**src/rtl/jtvigil_rom_arb.sv**
```systemverilog
// Round-robin arbiter sharing one SDRAM read port between the scr1, scr2 and
// obj ROM fetchers. Each fetcher keeps a one-word tag cache in front of SDRAM.
module jtvigil_rom_arb #(
    parameter logic [21:0] SCR1_BASE = 22'h00_0000,
    parameter logic [21:0] SCR2_BASE = 22'h04_0000,
    parameter logic [21:0] OBJ_BASE  = 22'h0C_0000
) (
    input  logic        clk,
    input  logic        rst,
    input  logic        scr1_cs,
    input  logic [16:0] scr1_addr,
    output logic [31:0] scr1_data,
    output logic        scr1_ok,
    input  logic        scr2_cs,
    input  logic [17:0] scr2_addr,
    output logic [31:0] scr2_data,
    output logic        scr2_ok,
    input  logic        obj_cs,
    input  logic [17:0] obj_addr,
    output logic [31:0] obj_data,
    output logic        obj_ok,
    output logic        sdram_req,
    output logic [21:0] sdram_addr,
    input  logic        sdram_ack,
    input  logic        sdram_rdy,
    input  logic [31:0] sdram_din
);
    typedef enum logic [1:0] {IDLE, WAIT_ACK, WAIT_DATA} state_t;

    localparam logic [1:0] SCR1 = 2'd0;
    localparam logic [1:0] SCR2 = 2'd1;
    localparam logic [1:0] OBJ  = 2'd2;

    state_t      state, state_next;
    logic [1:0]  rr, grant, pick, first, second;
    logic        found, load, fill;
    logic [2:0]  valid, hit, cand, cs;
    logic [16:0] tag1;
    logic [17:0] tag2, tag3;
    logic [31:0] data1, data2, data3;
    logic [21:0] pick_addr;

    function automatic logic [1:0] next_req(input logic [1:0] r);
        return (r == OBJ) ? SCR1 : r + 2'd1;
    endfunction

    assign cs     = {obj_cs, scr2_cs, scr1_cs};
    assign hit[0] = valid[0] & (scr1_addr == tag1);
    assign hit[1] = valid[1] & (scr2_addr == tag2);
    assign hit[2] = valid[2] & (obj_addr  == tag3);
    assign cand   = cs & ~hit;

    assign scr1_ok   = scr1_cs & hit[0];
    assign scr2_ok   = scr2_cs & hit[1];
    assign obj_ok    = obj_cs  & hit[2];
    assign scr1_data = data1;
    assign scr2_data = data2;
    assign obj_data  = data3;

    // Search starts just after the last requester that received data
    always_comb begin
        first  = next_req(rr);
        second = next_req(first);
        found  = 1'b1;
        pick   = rr;
        if (cand[first])       pick = first;
        else if (cand[second]) pick = second;
        else if (cand[rr])     pick = rr;
        else                   found = 1'b0;
    end

    always_comb begin
        pick_addr = SCR1_BASE + {4'b0, scr1_addr, 1'b0};
        case (pick)
            SCR2:    pick_addr = SCR2_BASE + {3'b0, scr2_addr, 1'b0};
            OBJ:     pick_addr = OBJ_BASE  + {3'b0, obj_addr,  1'b0};
            default: pick_addr = SCR1_BASE + {4'b0, scr1_addr, 1'b0};
        endcase
    end

    always_comb begin
        state_next = state;
        load       = 1'b0;
        fill       = 1'b0;
        unique case (state)
            IDLE: begin
                if (found) begin
                    load       = 1'b1;
                    state_next = WAIT_ACK;
                end
            end
            WAIT_ACK: begin
                if (sdram_ack) begin
                    if (sdram_rdy) begin
                        fill       = 1'b1;
                        state_next = IDLE;
                    end else begin
                        state_next = WAIT_DATA;
                    end
                end
            end
            WAIT_DATA: begin
                if (sdram_rdy) begin
                    fill       = 1'b1;
                    state_next = IDLE;
                end
            end
            default: state_next = IDLE;
        endcase
    end

    always_ff @(posedge clk or posedge rst) begin
        if (rst) begin
            state      <= IDLE;
            rr         <= OBJ;
            grant      <= SCR1;
            sdram_req  <= 1'b0;
            sdram_addr <= '0;
        end else begin
            state <= state_next;
            if (load) begin
                grant      <= pick;
                sdram_req  <= 1'b1;
                sdram_addr <= pick_addr;
            end else if (state == WAIT_ACK && sdram_ack) begin
                sdram_req <= 1'b0;
            end
            if (fill) rr <= grant;
        end
    end

    // Only the granted requester's cache entry is touched by a fill
    always_ff @(posedge clk or posedge rst) begin
        if (rst) begin
            valid <= '0;
            tag1  <= '0;
            tag2  <= '0;
            tag3  <= '0;
            data1 <= '0;
            data2 <= '0;
            data3 <= '0;
        end else begin
            if (load) begin
                case (pick)
                    SCR1: begin tag1 <= scr1_addr; valid[0] <= 1'b0; end
                    SCR2: begin tag2 <= scr2_addr; valid[1] <= 1'b0; end
                    OBJ:  begin tag3 <= obj_addr;  valid[2] <= 1'b0; end
                    default: ;
                endcase
            end
            if (fill) begin
                case (grant)
                    SCR1: begin data1 <= sdram_din; valid[0] <= 1'b1; end
                    SCR2: begin data2 <= sdram_din; valid[1] <= 1'b1; end
                    OBJ:  begin data3 <= sdram_din; valid[2] <= 1'b1; end
                    default: ;
                endcase
            end
        end
    end
endmodule

```
**config.mk**
```make
export PLATFORM = asap7
export DESIGN_NAME = jtvigil_rom_arb
export DESIGN_NICKNAME = d
export VERILOG_FILES = /design/src/rtl/jtvigil_rom_arb.sv
export SDC_FILE = /design/constraint.sdc
export NUM_CORES = 1
export LEC_CHECK = 0
export BUFFER_PORTS_ARGS = -buffer_cell BUFx2_ASAP7_75t_R
export CAP_MARGIN = 20
export CORE_MARGIN = 1.5
export CORE_UTILIZATION = 45
export CORNER = BC
export DETAILED_ROUTE_END_ITERATION = 12
export HOLD_SLACK_MARGIN = 15.0
export PLACE_DENSITY = 0.81
export SLEW_MARGIN = 20
export SYNTH_ARGS = -nofsm -noshare
export SYNTH_HDL_FRONTEND = slang
export SYNTH_SLANG_ARGS = --single-unit
```
**constraint.sdc**
```tcl
# times in ps, capacitances in fF
create_clock -name clk -period 730 [get_ports clk]
set_input_delay 219 -clock clk [delete_from_list [all_inputs] [get_ports clk]]
set_output_delay 219 -clock clk [all_outputs]
set_load 0.5 [all_outputs]
```
==> impl_metrics.json, run 1 <==
{
  "clockRootBuffer": "BUFx4",
  "critPathArrivalTime_ps": 360,
  "pwr-share-clk": 0.151,
  "cp.depth": 6,
  "ys.flop_type": "DFFASRHQNx1",
  "clockBufferDepth": 2,
  "endpoint": "obj_ok",
  "insertion_delay_ps": 65,
  "cts_tree": "done",
  "r2r_cells": 7,
  "area_growth_pct": 21.68,
  "grt_pass1_wl_um": 5025,
  "skew_ps": 5.696,
  "drt-initial-drc-count": 245,
  "timing_worst_slew_pin_value_ps": 224.3,
  "outcome": "complete, no violations",
  "first_pass_iters": 4,
  "p_leak_nw": 77.13,
  "r2r_start": "tag1[15]$_DFFE_PP0P_",
  "power_frac_comb": 0.476,
  "synth_area_leader_cell": "DFFASRHQNx1",
  "cts_resized": 0,
  "syn_inst": 900,
  "ys.warnings.count": 1,
  "synthTopCellsByArea": "DFFASRHQNx1 (50%), OA21x2 (12%), NAND2x1 (7.0%), AO21x1 (5.2%), INVx1 (4.5%)",
  "wl_um": 3358,
  "ir_drop_mv": 4.015,
  "clock_sinks": 179,
  "cpLargestDelayFamily": "simple AND/OR/NAND/NOR gates",
  "cpPeakStageDelay_ps": 36,
  "synth.top_cell.area_share": 0.5012,
  "ant_nets": 0,
  "io_pins": 214,
  "path_cells": "BUFx2, XOR2x2, AND4x1, AND4x1, AND3x1, BUFx2",
  "ys_types": 40,
  "fin_util": 0.5604,
  "numCtsBuffers": 17,
  "grt_max_degree": 93,
  "final_common_cell": "BUFx2",
  "drive_above_1_share": 0.3870,
  "avgRoutedWirePerCell_um": 2.390,
  "hold_viol_final": 0,
  "p_sw_mw": 0.7073,
  "crit_type": "input pin to primary output",
  "swShare": 0.3401,
  "synth-seq-area-share": 0.5012,
  "pwr-share-seq": 0.373,
  "grt_pass1_vias": 9054,
  "synth-async-reset-ratio": 1.000,
  "core_um2": 293.9,
  "rsz0062_at_grt": "false",
  "dp_hpwl_um": 2468,
  "die_x_um": 20.34,
  "p_total_mw": 2.080,
  "ctsHoldBuffers": 0,
  "port_buffers": 211,
  "r2r_slack_ps": 347,
  "final_area_um2": 164.7,
  "cp.required_ps": 511,
  "mostFrequentLayoutCells": "BUFx2 (213), DFFASRHQNx1 (179), TIEHIx1 (179)",
  "crit_path_end_kind": "primary output",
  "grt-ovfl-total": 0,
  "globalplace.congestion": 0.5882,
  "internal_power_mw": 1.372,
  "cts_max_level": 4,
  "finalCritPeriodShare": 0.7929,
  "cp-start-kind": "input pin",
  "post-cts-setup-buffers": 0,
  "finalMaxSlewViolations": 0,
  "clk_pin_slew_ps": 13,
  "final_nets": 1358,
  "maxCapViolCount": 0,
  "die_y_um": 20.34,
  "netlist_area_um2": 135.4,
  "via_count": 9976,
  "setup_viol": 0,
  "avgSynthCellArea_um2": 0.1504,
  "track_usage": 0.09635,
  "hold_class": "register to register",
  "cp_max_fo": 5,
  "diodes": 0,
  "worstSetupStartpoint": "obj_addr[8]",
  "fp.dieArea_um2": 413.9,
  "placed_area_um2": 159.1,
  "drc": 0,
  "crit_buf_inv": 2,
  "r2r-end": "tag3[13]$_DFFE_PP0P_",
  "vias_per_cell": 7.100,
  "power_density_mw_per_mm2": 12630,
  "critPathSlowestCell": "AND4x1",
  "initial_core_util": 0.4606,
  "fin_crit_ps": 578.8,
  "relSlewSlack": 0.2992,
  "max_freq_mhz": 1728,
  "setup_tns_ps": 0,
  "yosys_register_bits": 179,
  "rows": 63
}
==> power groups by stage <==
stage	Sequential (mW)	Combinational, mW	Clock (mW)
after detailed placement	0.785	0.987	0
after floorplan	0.776	0.772	0
final	0.776	0.989	0.315
after global routing	0.785	1.03	0.327
after global placement	0.782	0.979	0
after CTS	0.776	0.992	0.317
==> cells by family after synthesis <==
group	synth area share
AND/OR/NAND/NOR	0.1176
buffers and inverters	0.07356
AO/OA/AOI/OAI	0.2617
XOR/XNOR	0.04523
flip-flops	0.5012
other	0.0006462
==> routing by layer <==
metal  share of wire  global-route usage  wire [um]  vias up
M1                 -                   -          -     3541
M2              0.35              0.2201       1182     5517
M3              0.48              0.1882       1596      743
M4              0.11             0.02973        373      173
M5             0.061             0.03677        205        2
M6                 0                   0          0        0
M7                 0                   0          0        -
==> worst min-delay path by stage <==
stage                          start  cells after the start                    end
6_report       sdram_req$_DFFE_PP0P_                      1  sdram_req$_DFFE_PP0P_
5_1_grt           valid[2]$_DFF_PP0_                      1     valid[2]$_DFF_PP0_
4_1_cts           valid[2]$_DFF_PP0_                      1     valid[2]$_DFF_PP0_
2_1_floorplan     valid[1]$_DFF_PP0_                      1     valid[1]$_DFF_PP0_
3_5_place_dp      valid[2]$_DFF_PP0_                      1     valid[2]$_DFF_PP0_
3_3_place_gp      valid[2]$_DFF_PP0_                      1     valid[2]$_DFF_PP0_
==> area by class of cell <==
class / count / area (um^2)
Tie cell: 181 / 7.917
Multi-Input combinational cell: 530 / 57.49
Tap cell: 126 / 3.674
Timing Repair Buffer: 217 / 15.97
Fill cell: 1484 / 129.2
Clock inverter: 11 / 1.750
Clock buffer: 21 / 3.922
Sequential cell: 179 / 67.86
Inverter: 140 / 6.153
==> state kept, by name, summed over array words and instances, names as in the netlist <==
signal      cells
tag3           18
scr2_data      32
state           2
sdram_req       1
scr1_data      32
tag1           17
valid           3
tag2           18
grant           2
rr              2
obj_data       32
sdram_addr     20
==> cell usage after synthesis, drive strengths merged (4+ instances only) <==
| cell | n |
|---|---|
| AND4 | 9 |
| AOI21 | 9 |
| OR4 | 7 |
| OAI21 | 6 |
| OAI22 | 5 |
| AO22 | 22 |
| XOR2 | 25 |
| AO21 | 87 |
| BUF | 49 |
| NOR3 | 4 |
| AND3 | 11 |
| AO31 | 4 |
| AO222 | 8 |
| INV | 140 |
| NAND3 | 4 |
| OA211 | 5 |
| DFFASRHQN | 179 |
| OR2 | 5 |
| NAND2 | 110 |
| AND2 | 10 |
| OA31 | 7 |
| AO221 | 6 |
| XNOR2 | 13 |
| OA21 | 156 |
| OR3 | 8 |
==> stage by stage <==
step | std cells | setup WS, ps | hold WS, ps
finish | 1405 | 151.2 | 38.27
global route | 1405 | 147.0 | 39.89
CTS | 1405 | 151.3 | 38.96
detailed placement | 1373 | 152.5 | 38.82
global placement | 1373 | 153.2 | 38.35
floorplan | 1079 | 47.03 | 37.01
No activity file was read; power rests on OpenSTA's default activity.
==> run 2, diff against run 1 <==
--- a/config.mk
+++ b/config.mk
@@ -5,6 +5,7 @@
 export SDC_FILE = /design/constraint.sdc
 export NUM_CORES = 1
 export LEC_CHECK = 0
+export ABC_AREA = 1
 export BUFFER_PORTS_ARGS = -buffer_cell BUFx2_ASAP7_75t_R
 export CAP_MARGIN = 20
 export CORE_MARGIN = 1.5
@@ -12,7 +13,7 @@
 export CORNER = BC
 export DETAILED_ROUTE_END_ITERATION = 12
 export HOLD_SLACK_MARGIN = 15.0
-export PLACE_DENSITY = 0.81
+export PLACE_DENSITY = 0.8
 export SLEW_MARGIN = 20
 export SYNTH_ARGS = -nofsm -noshare
 export SYNTH_HDL_FRONTEND = slang
==> constraint.sdc (replaced) <==
# times in ps, capacitances in fF
create_clock -name clk -period 570 [get_ports clk]
set_input_delay 171 -clock clk [delete_from_list [all_inputs] [get_ports clk]]
set_output_delay 171 -clock clk [all_outputs]
set_load 0.5 [all_outputs]
==> run 2 against run 1 <==
Compared with the run above: clock power is 26% higher; worst hold slack better by 0.35 ps; critical path depth is 2 higher; count of clock-buffer cells in the layout is 2 lower; worst setup slack worse by 37 ps; sequential share of layout area is 1.7 points lower; die area is 2.8% higher; largest cell class unchanged; design area is 4.2% higher; synthesized area is 3.3% higher; clock skew is 0.41 ps higher; non-clock buffer count is 9 higher; synthesized cell count is 7.9% higher.
==> impl_metrics.json, run 2 <==
{
  "path_cells": "BUFx2, XOR2x2, NAND2x1, NOR2x1, INVx1, NOR2x1, AND3x1, BUFx2",
  "synth_comb_area_leader": "simple AND/OR/NAND/NOR gates",
  "diodes": 0,
  "avgRoutedWirePerCell_um": 2.047,
  "first_pass_iters": 4,
  "ir_drop_mv": 4.052,
  "whs_path_depth": 1,
  "final_common_cell": "BUFx2",
  "power_frac_comb": 0.487,
  "vias_per_cell": 6.360,
  "drive_above_1_share": 0.2779,
  "cp.depth": 8,
  "rsz0062_at_grt": "false",
  "cts_resized": 0,
  "critPathArrivalTime_ps": 285,
  "maxCapViolCount": 0,
  "cp_max_fo": 2,
  "ys_types": 32,
  "synthSimpleGateAreaFrac": 0.2208,
  "syn_inst": 971,
  "wl_um": 3069,
  "crit_buf_inv": 3,
  "synth_compound_area_frac": 0.1584,
  "port_buffers": 211,
  "io_pins": 214,
  "drc": 0,
  "swShare": 0.3937,
  "pwr-share-seq": 0.370,
  "cts_max_level": 4,
  "fp.dieArea_um2": 425.4,
  "place_ws_ps": 77.18,
  "setup_tns_ps": 0,
  "synth.top_cell.area_share": 0.4854,
  "insertion_delay_ps": 66,
  "avgSynthCellArea_um2": 0.1440,
  "ctsHoldBuffers": 0,
  "finalMaxSlewViolations": 0,
  "mostFrequentLayoutCells": "BUFx2 (212), DFFASRHQNx1 (179), TIEHIx1 (179)",
  "dp_hpwl_um": 2404,
  "internal_power_mw": 1.681,
  "r2r_cells": 15,
  "dpl.cell_count": 1467,
  "grt_pass1_wl_um": 4774,
  "netlist_area_um2": 139.8,
  "max_freq_mhz": 2192,
  "ys.warnings.count": 1,
  "relSlewSlack": 0.5586,
  "skew_ps": 6.104,
  "hold_viol_final": 0,
  "final_nets": 1450,
  "crit_path_end_kind": "primary output",
  "globalplace.congestion": 0.5687,
  "initial_core_util": 0.4595,
  "area_growth_pct": 22.77,
  "clock_sinks": 179,
  "synthTopCellsByArea": "DFFASRHQNx1 (49%), NOR2x1 (9.4%), AO21x1 (6.0%), NAND2x1 (5.7%), INVx1 (5.3%)",
  "cts_tree": "done",
  "clk_pin_slew_ps": 16,
  "synth-seq-area-share": 0.4854,
  "cp.required_ps": 399,
  "power_density_mw_per_mm2": 16150,
  "synth_fa_ha_area_frac": 0,
  "synthMostInstantiatedCell": "DFFASRHQNx1",
  "ys.flop_type": "DFFASRHQNx1",
  "via_count": 9534,
  "crit_type": "input pin to primary output",
  "timing_worst_slew_pin_value_ps": 141.2,
  "drt-initial-drc-count": 173,
  "setup_viol": 0,
  "final_cells": 1499,
  "grt_pass1_vias": 8663,
  "grt-ovfl-total": 0,
  "hold_class": "register to register",
  "synth-async-reset-ratio": 1.000,
  "cp-start-kind": "input pin",
  "pwr-share-clk": 0.143,
  "p_sw_mw": 1.091,
  "placed_area_um2": 165.4,
  "outcome": "complete, no violations",
  "clockBufferDepth": 2,
  "core_um2": 304.2,
  "critPathSlowestCell": "XOR2x2",
  "die_y_um": 20.63,
  "cpLargestDelayFamily": "simple AND/OR/NAND/NOR gates",
  "cpPeakStageDelay_ps": 25,
  "numCtsBuffers": 17,
  "final_area_um2": 171.6,
  "finalWorstSetupSlack_ps": 113.7,
  "p_leak_nw": 81.26,
  "fin_crit_ps": 456.3,
  "synthXorXnorAreaFrac": 0.05465,
  "ys_top_cells_by_count": "DFFASRHQNx1 (179), INVx1 (170), NOR2x1 (151)",
  "clockRootBuffer": "BUFx4",
  "synth_area_leader_cell": "DFFASRHQNx1",
  "yosys_register_bits": 179,
  "grt_max_degree": 50,
  "track_usage": 0.08746,
  "post-cts-setup-buffers": 0,
  "rows": 64,
  "finalCritPeriodShare": 0.8005,
  "die_x_um": 20.63,
  "ant_nets": 0,
  "fin_util": 0.5642
}
-- run 2: changes by cell type after synthesis, moves of 13 or more --
cell,previous run,this run
AO22x1,22,9
BUFx2,47,29
AOI21x1,9,22
AO21x1,80,96
INVx1,140,170
NAND3x1,4,20
OA21x2,156,34
NOR2x1,1,151
OAI21x1,6,42
NAND2x1,109,91
NAND2x2,1,14
-- run 2: cell families (layout without fill, tap and decap cells) --
kind of cell	count (synthesis)	in the layout
flops	179	179
buf+inv	215	436
other cells	2	181
simple gates	314	314
xor+xnor	47	47
compound gates	214	214
-- run 2: per-layer routing --
layer,GRT usage,routed length [um],vias to the layer above
M6,0,0,0
M1,-,-,3557
M4,0.03591,426,125
M2,0.2106,1130,5164
M7,0,0,-
M3,0.1588,1378,686
M5,0.02718,134,2
-- run 2: power by group through the flow --
stage / clock network, mW / registers (mW) / logic, mW
after floorplan: 0 / 1.02 / 1.07
final: 0.397 / 1.03 / 1.35
after global placement: 0 / 1.03 / 1.34
after CTS: 0.401 / 1.03 / 1.35
after detailed placement: 0 / 1.04 / 1.35
after global routing: 0.415 / 1.04 / 1.42
-- run 2: worst paths after layout --
kind / start / end / slack (ps)
setup / recovery: scr1_addr[8] / scr1_ok / 114
hold / removal: sdram_req$_DFFE_PP0P_ / sdram_req$_DFFE_PP0P_ / 39
setup reg to reg: tag2[2]$_DFFE_PP0P_ / tag1[8]$_DFFE_PP0P_ / 194
hold reg to reg: sdram_req$_DFFE_PP0P_ / sdram_req$_DFFE_PP0P_ / 39
max in group asynchronous: rst / tag2[12]$_DFFE_PP0P_ / 370
min in group asynchronous: rst / scr2_data[21]$_DFFE_PP0P_ / 117
-- run 2: through the flow --
step	hold slack [ps]	power, mW
floorplan	36.97	2.083
global placement	38.57	2.368
detailed placement	38.77	2.386
CTS	38.98	2.782
global route	40.18	2.873
finish	38.63	2.772
-- run 2: cell type report --
| type | instances | area (um^2) |
|---|---|---|
| tap | 128 | 3.732 |
| multi-input combinational | 575 | 60.77 |
| inverter | 178 | 7.946 |
| fill | 1491 | 132.6 |
| timing repair buffer | 226 | 17.16 |
| tie | 181 | 7.917 |
| clock buffer | 19 | 3.616 |
| sequential | 179 | 67.86 |
| clock inverter | 13 | 2.624 |
==> run 3, diff against run 2 <==
--- a/config.mk
+++ b/config.mk
@@ -5,7 +5,7 @@
 export SDC_FILE = /design/constraint.sdc
 export NUM_CORES = 1
 export LEC_CHECK = 0
-export ABC_AREA = 1
+export ABC_AREA = 0
 export BUFFER_PORTS_ARGS = -buffer_cell BUFx2_ASAP7_75t_R
 export CAP_MARGIN = 20
 export CORE_MARGIN = 1.5
@@ -13,7 +13,7 @@
 export CORNER = BC
 export DETAILED_ROUTE_END_ITERATION = 12
 export HOLD_SLACK_MARGIN = 15.0
-export PLACE_DENSITY = 0.8
+export PLACE_DENSITY = 0.83
 export SLEW_MARGIN = 20
 export SYNTH_ARGS = -nofsm -noshare
 export SYNTH_HDL_FRONTEND = slang
==> constraint.sdc (replaced) <==
# times in ps, capacitances in fF
create_clock -name clk -period 380 [get_ports clk]
set_input_delay 114 -clock clk [delete_from_list [all_inputs] [get_ports clk]]
set_output_delay 114 -clock clk [all_outputs]
set_load 0.5 [all_outputs]
==> run 3 against run 2 <==
Compared with the run above: count of clock-buffer cells in the layout is 1 lower; sequential cell count did not move; worst setup slack got worse by 100 ps; via count rose by 6.4%; largest power group unchanged.
==> impl_metrics.json, run 3 (synthesized netlist as in run 1, its figures left out) <==
{
  "via_count": 10150,
  "insertion_delay_ps": 64,
  "power_frac_comb": 0.480,
  "rsz0062_at_grt": "false",
  "place_ws_ps": 9.670,
  "grt-ovfl-total": 0,
  "outcome": "complete, no violations",
  "core_um2": 293.9,
  "swShare": 0.3413,
  "dp_hpwl_um": 2543,
  "max_freq_mhz": 2700,
  "clock_sinks": 179,
  "p_total_mw": 4.009,
  "mostFrequentLayoutCells": "BUFx2 (211), DFFASRHQNx1 (179), TIEHIx1 (179)",
  "final_nets": 1382,
  "finalCritPeriodShare": 0.9748,
  "ir_drop_mv": 7.852,
  "vias_per_cell": 7.104,
  "pwr-share-clk": 0.147,
  "ctsHoldBuffers": 0,
  "critPathSlowestCell": "AND4x1",
  "post-cts-setup-buffers": 0,
  "final_area_um2": 167.4,
  "crit_type": "input pin to primary output",
  "finalMaxSlewViolations": 0,
  "pwr-share-seq": 0.372,
  "p_leak_nw": 80.08,
  "critPathArrivalTime_ps": 256,
  "wl_um": 3399,
  "port_buffers": 211,
  "relSlewSlack": 0.6036,
  "setup_tns_ps": 0,
  "avgRoutedWirePerCell_um": 2.380,
  "fin_crit_ps": 370.4,
  "fp.dieArea_um2": 413.9,
  "crit_buf_inv": 2,
  "placed_area_um2": 161.4,
  "timing_worst_slew_pin_value_ps": 126.9,
  "setup_viol": 0,
  "maxCapViolCount": 0,
  "ant_nets": 0,
  "cpLargestDelayFamily": "simple AND/OR/NAND/NOR gates",
  "initial_core_util": 0.4606,
  "first_pass_iters": 4,
  "track_usage": 0.09801,
  "skew_ps": 4.846,
  "diodes": 0,
  "grt_pass1_vias": 9184,
  "p_sw_mw": 1.368,
  "path_cells": "BUFx2, XOR2x2, AND4x1, AND4x1, AND3x1, BUFx2",
  "power_density_mw_per_mm2": 23960,
  "cts_max_level": 4,
  "clockRootBuffer": "BUFx4",
  "internal_power_mw": 2.641,
  "drc": 0,
  "fin_util": 0.5694,
  "numCtsBuffers": 17,
  "io_pins": 214,
  "drive_above_1_share": 0.3978,
  "crit_path_end_kind": "primary output",
  "finalWorstSetupSlack_ps": 9.573,
  "globalplace.congestion": 0.5933,
  "cp.required_ps": 266,
  "die_y_um": 20.34,
  "die_x_um": 20.34,
  "cp-start-kind": "input pin",
  "final_common_cell": "BUFx2",
  "hold_class": "register to register",
  "grt_max_degree": 48,
  "cts_resized": 0,
  "rows": 63,
  "drt-initial-drc-count": 277,
  "clk_pin_slew_ps": 13,
  "cp_max_fo": 5,
  "grt_pass1_wl_um": 5111,
  "cpPeakStageDelay_ps": 37,
  "clockBufferDepth": 2,
  "hold_viol_final": 0,
  "cts_tree": "done",
  "area_growth_pct": 23.63
}
run 3: cell types whose count changed in the layout (fill, tap and decap cells not counted), moves of 8 or more:
cell	previous run	this run
NOR2x1	149	1
AO222x2	0	8
BUFx3	10	24
AO22x1	9	22
INVx1	169	139
OA21x2	34	156
AOI21x1	22	9
AND4x1	0	8
NOR2x2	9	0
NAND3x1	20	4
NAND2x2	14	1
AO21x1	96	80
OAI21x1	42	6
NAND2x1	91	109
run 3: worst register-to-register path, delay by kind of cell, from the launching register on:
kind,cells,stage delay [ps]
flip-flops,1,55
AO/OA/AOI/OAI,5,160
AND/OR/NAND/NOR,3,87
run 3: area by class of cell:
type / instances / area (um^2)
Timing Repair Buffer: 241 / 18.36
Sequential cell: 179 / 67.86
Tap cell: 126 / 3.674
Clock buffer: 18 / 3.543
Tie cell: 181 / 7.917
Clock inverter: 13 / 2.377
Multi-Input combinational cell: 530 / 57.49
Fill cell: 1460 / 126.6
Inverter: 140 / 6.153
run 3: power groups by stage:
stage	clock network [mW]	registers, mW	logic, mW
2_1_floorplan	0	1.48	1.48
4_1_cts	0.595	1.49	1.93
5_1_grt	0.614	1.51	2.01
3_5_place_dp	0	1.51	1.92
3_3_place_gp	0	1.50	1.90
6_report	0.591	1.49	1.93
run 3: per-stage QoR:
step,hold slack [ps],cells
CTS,38.87,1428
global route,40.32,1428
global placement,38.47,1397
detailed placement,38.67,1397
floorplan,37.01,1079
finish,38.59,1428
run 3: path summary, 6_finish.rpt:
kind / start / to / slack [ps] / depth (start not counted)
min: sdram_req$_DFFE_PP0P_ / sdram_req$_DFFE_PP0P_ / 39 / 1
min in group asynchronous: rst / scr2_data[24]$_DFFE_PP0P_ / 61 / 2
min reg2reg: sdram_req$_DFFE_PP0P_ / sdram_req$_DFFE_PP0P_ / 39 / 1
max reg2reg: tag1[9]$_DFFE_PP0P_ / sdram_addr[5]$_DFFE_PP0P_ / 71 / 8
max: obj_addr[17] / obj_ok / 10 / 6
max in group asynchronous: rst / scr1_data[20]$_DFFE_PP0P_ / 209 / 3
run 3: per-layer routing:
layer / global-route usage / wire, um
M4: 0.02982 / 427
M7: 0 / 0
M2: 0.2231 / 1138
M3: 0.1930 / 1623
M5: 0.03677 / 209
M6: 0 / 0
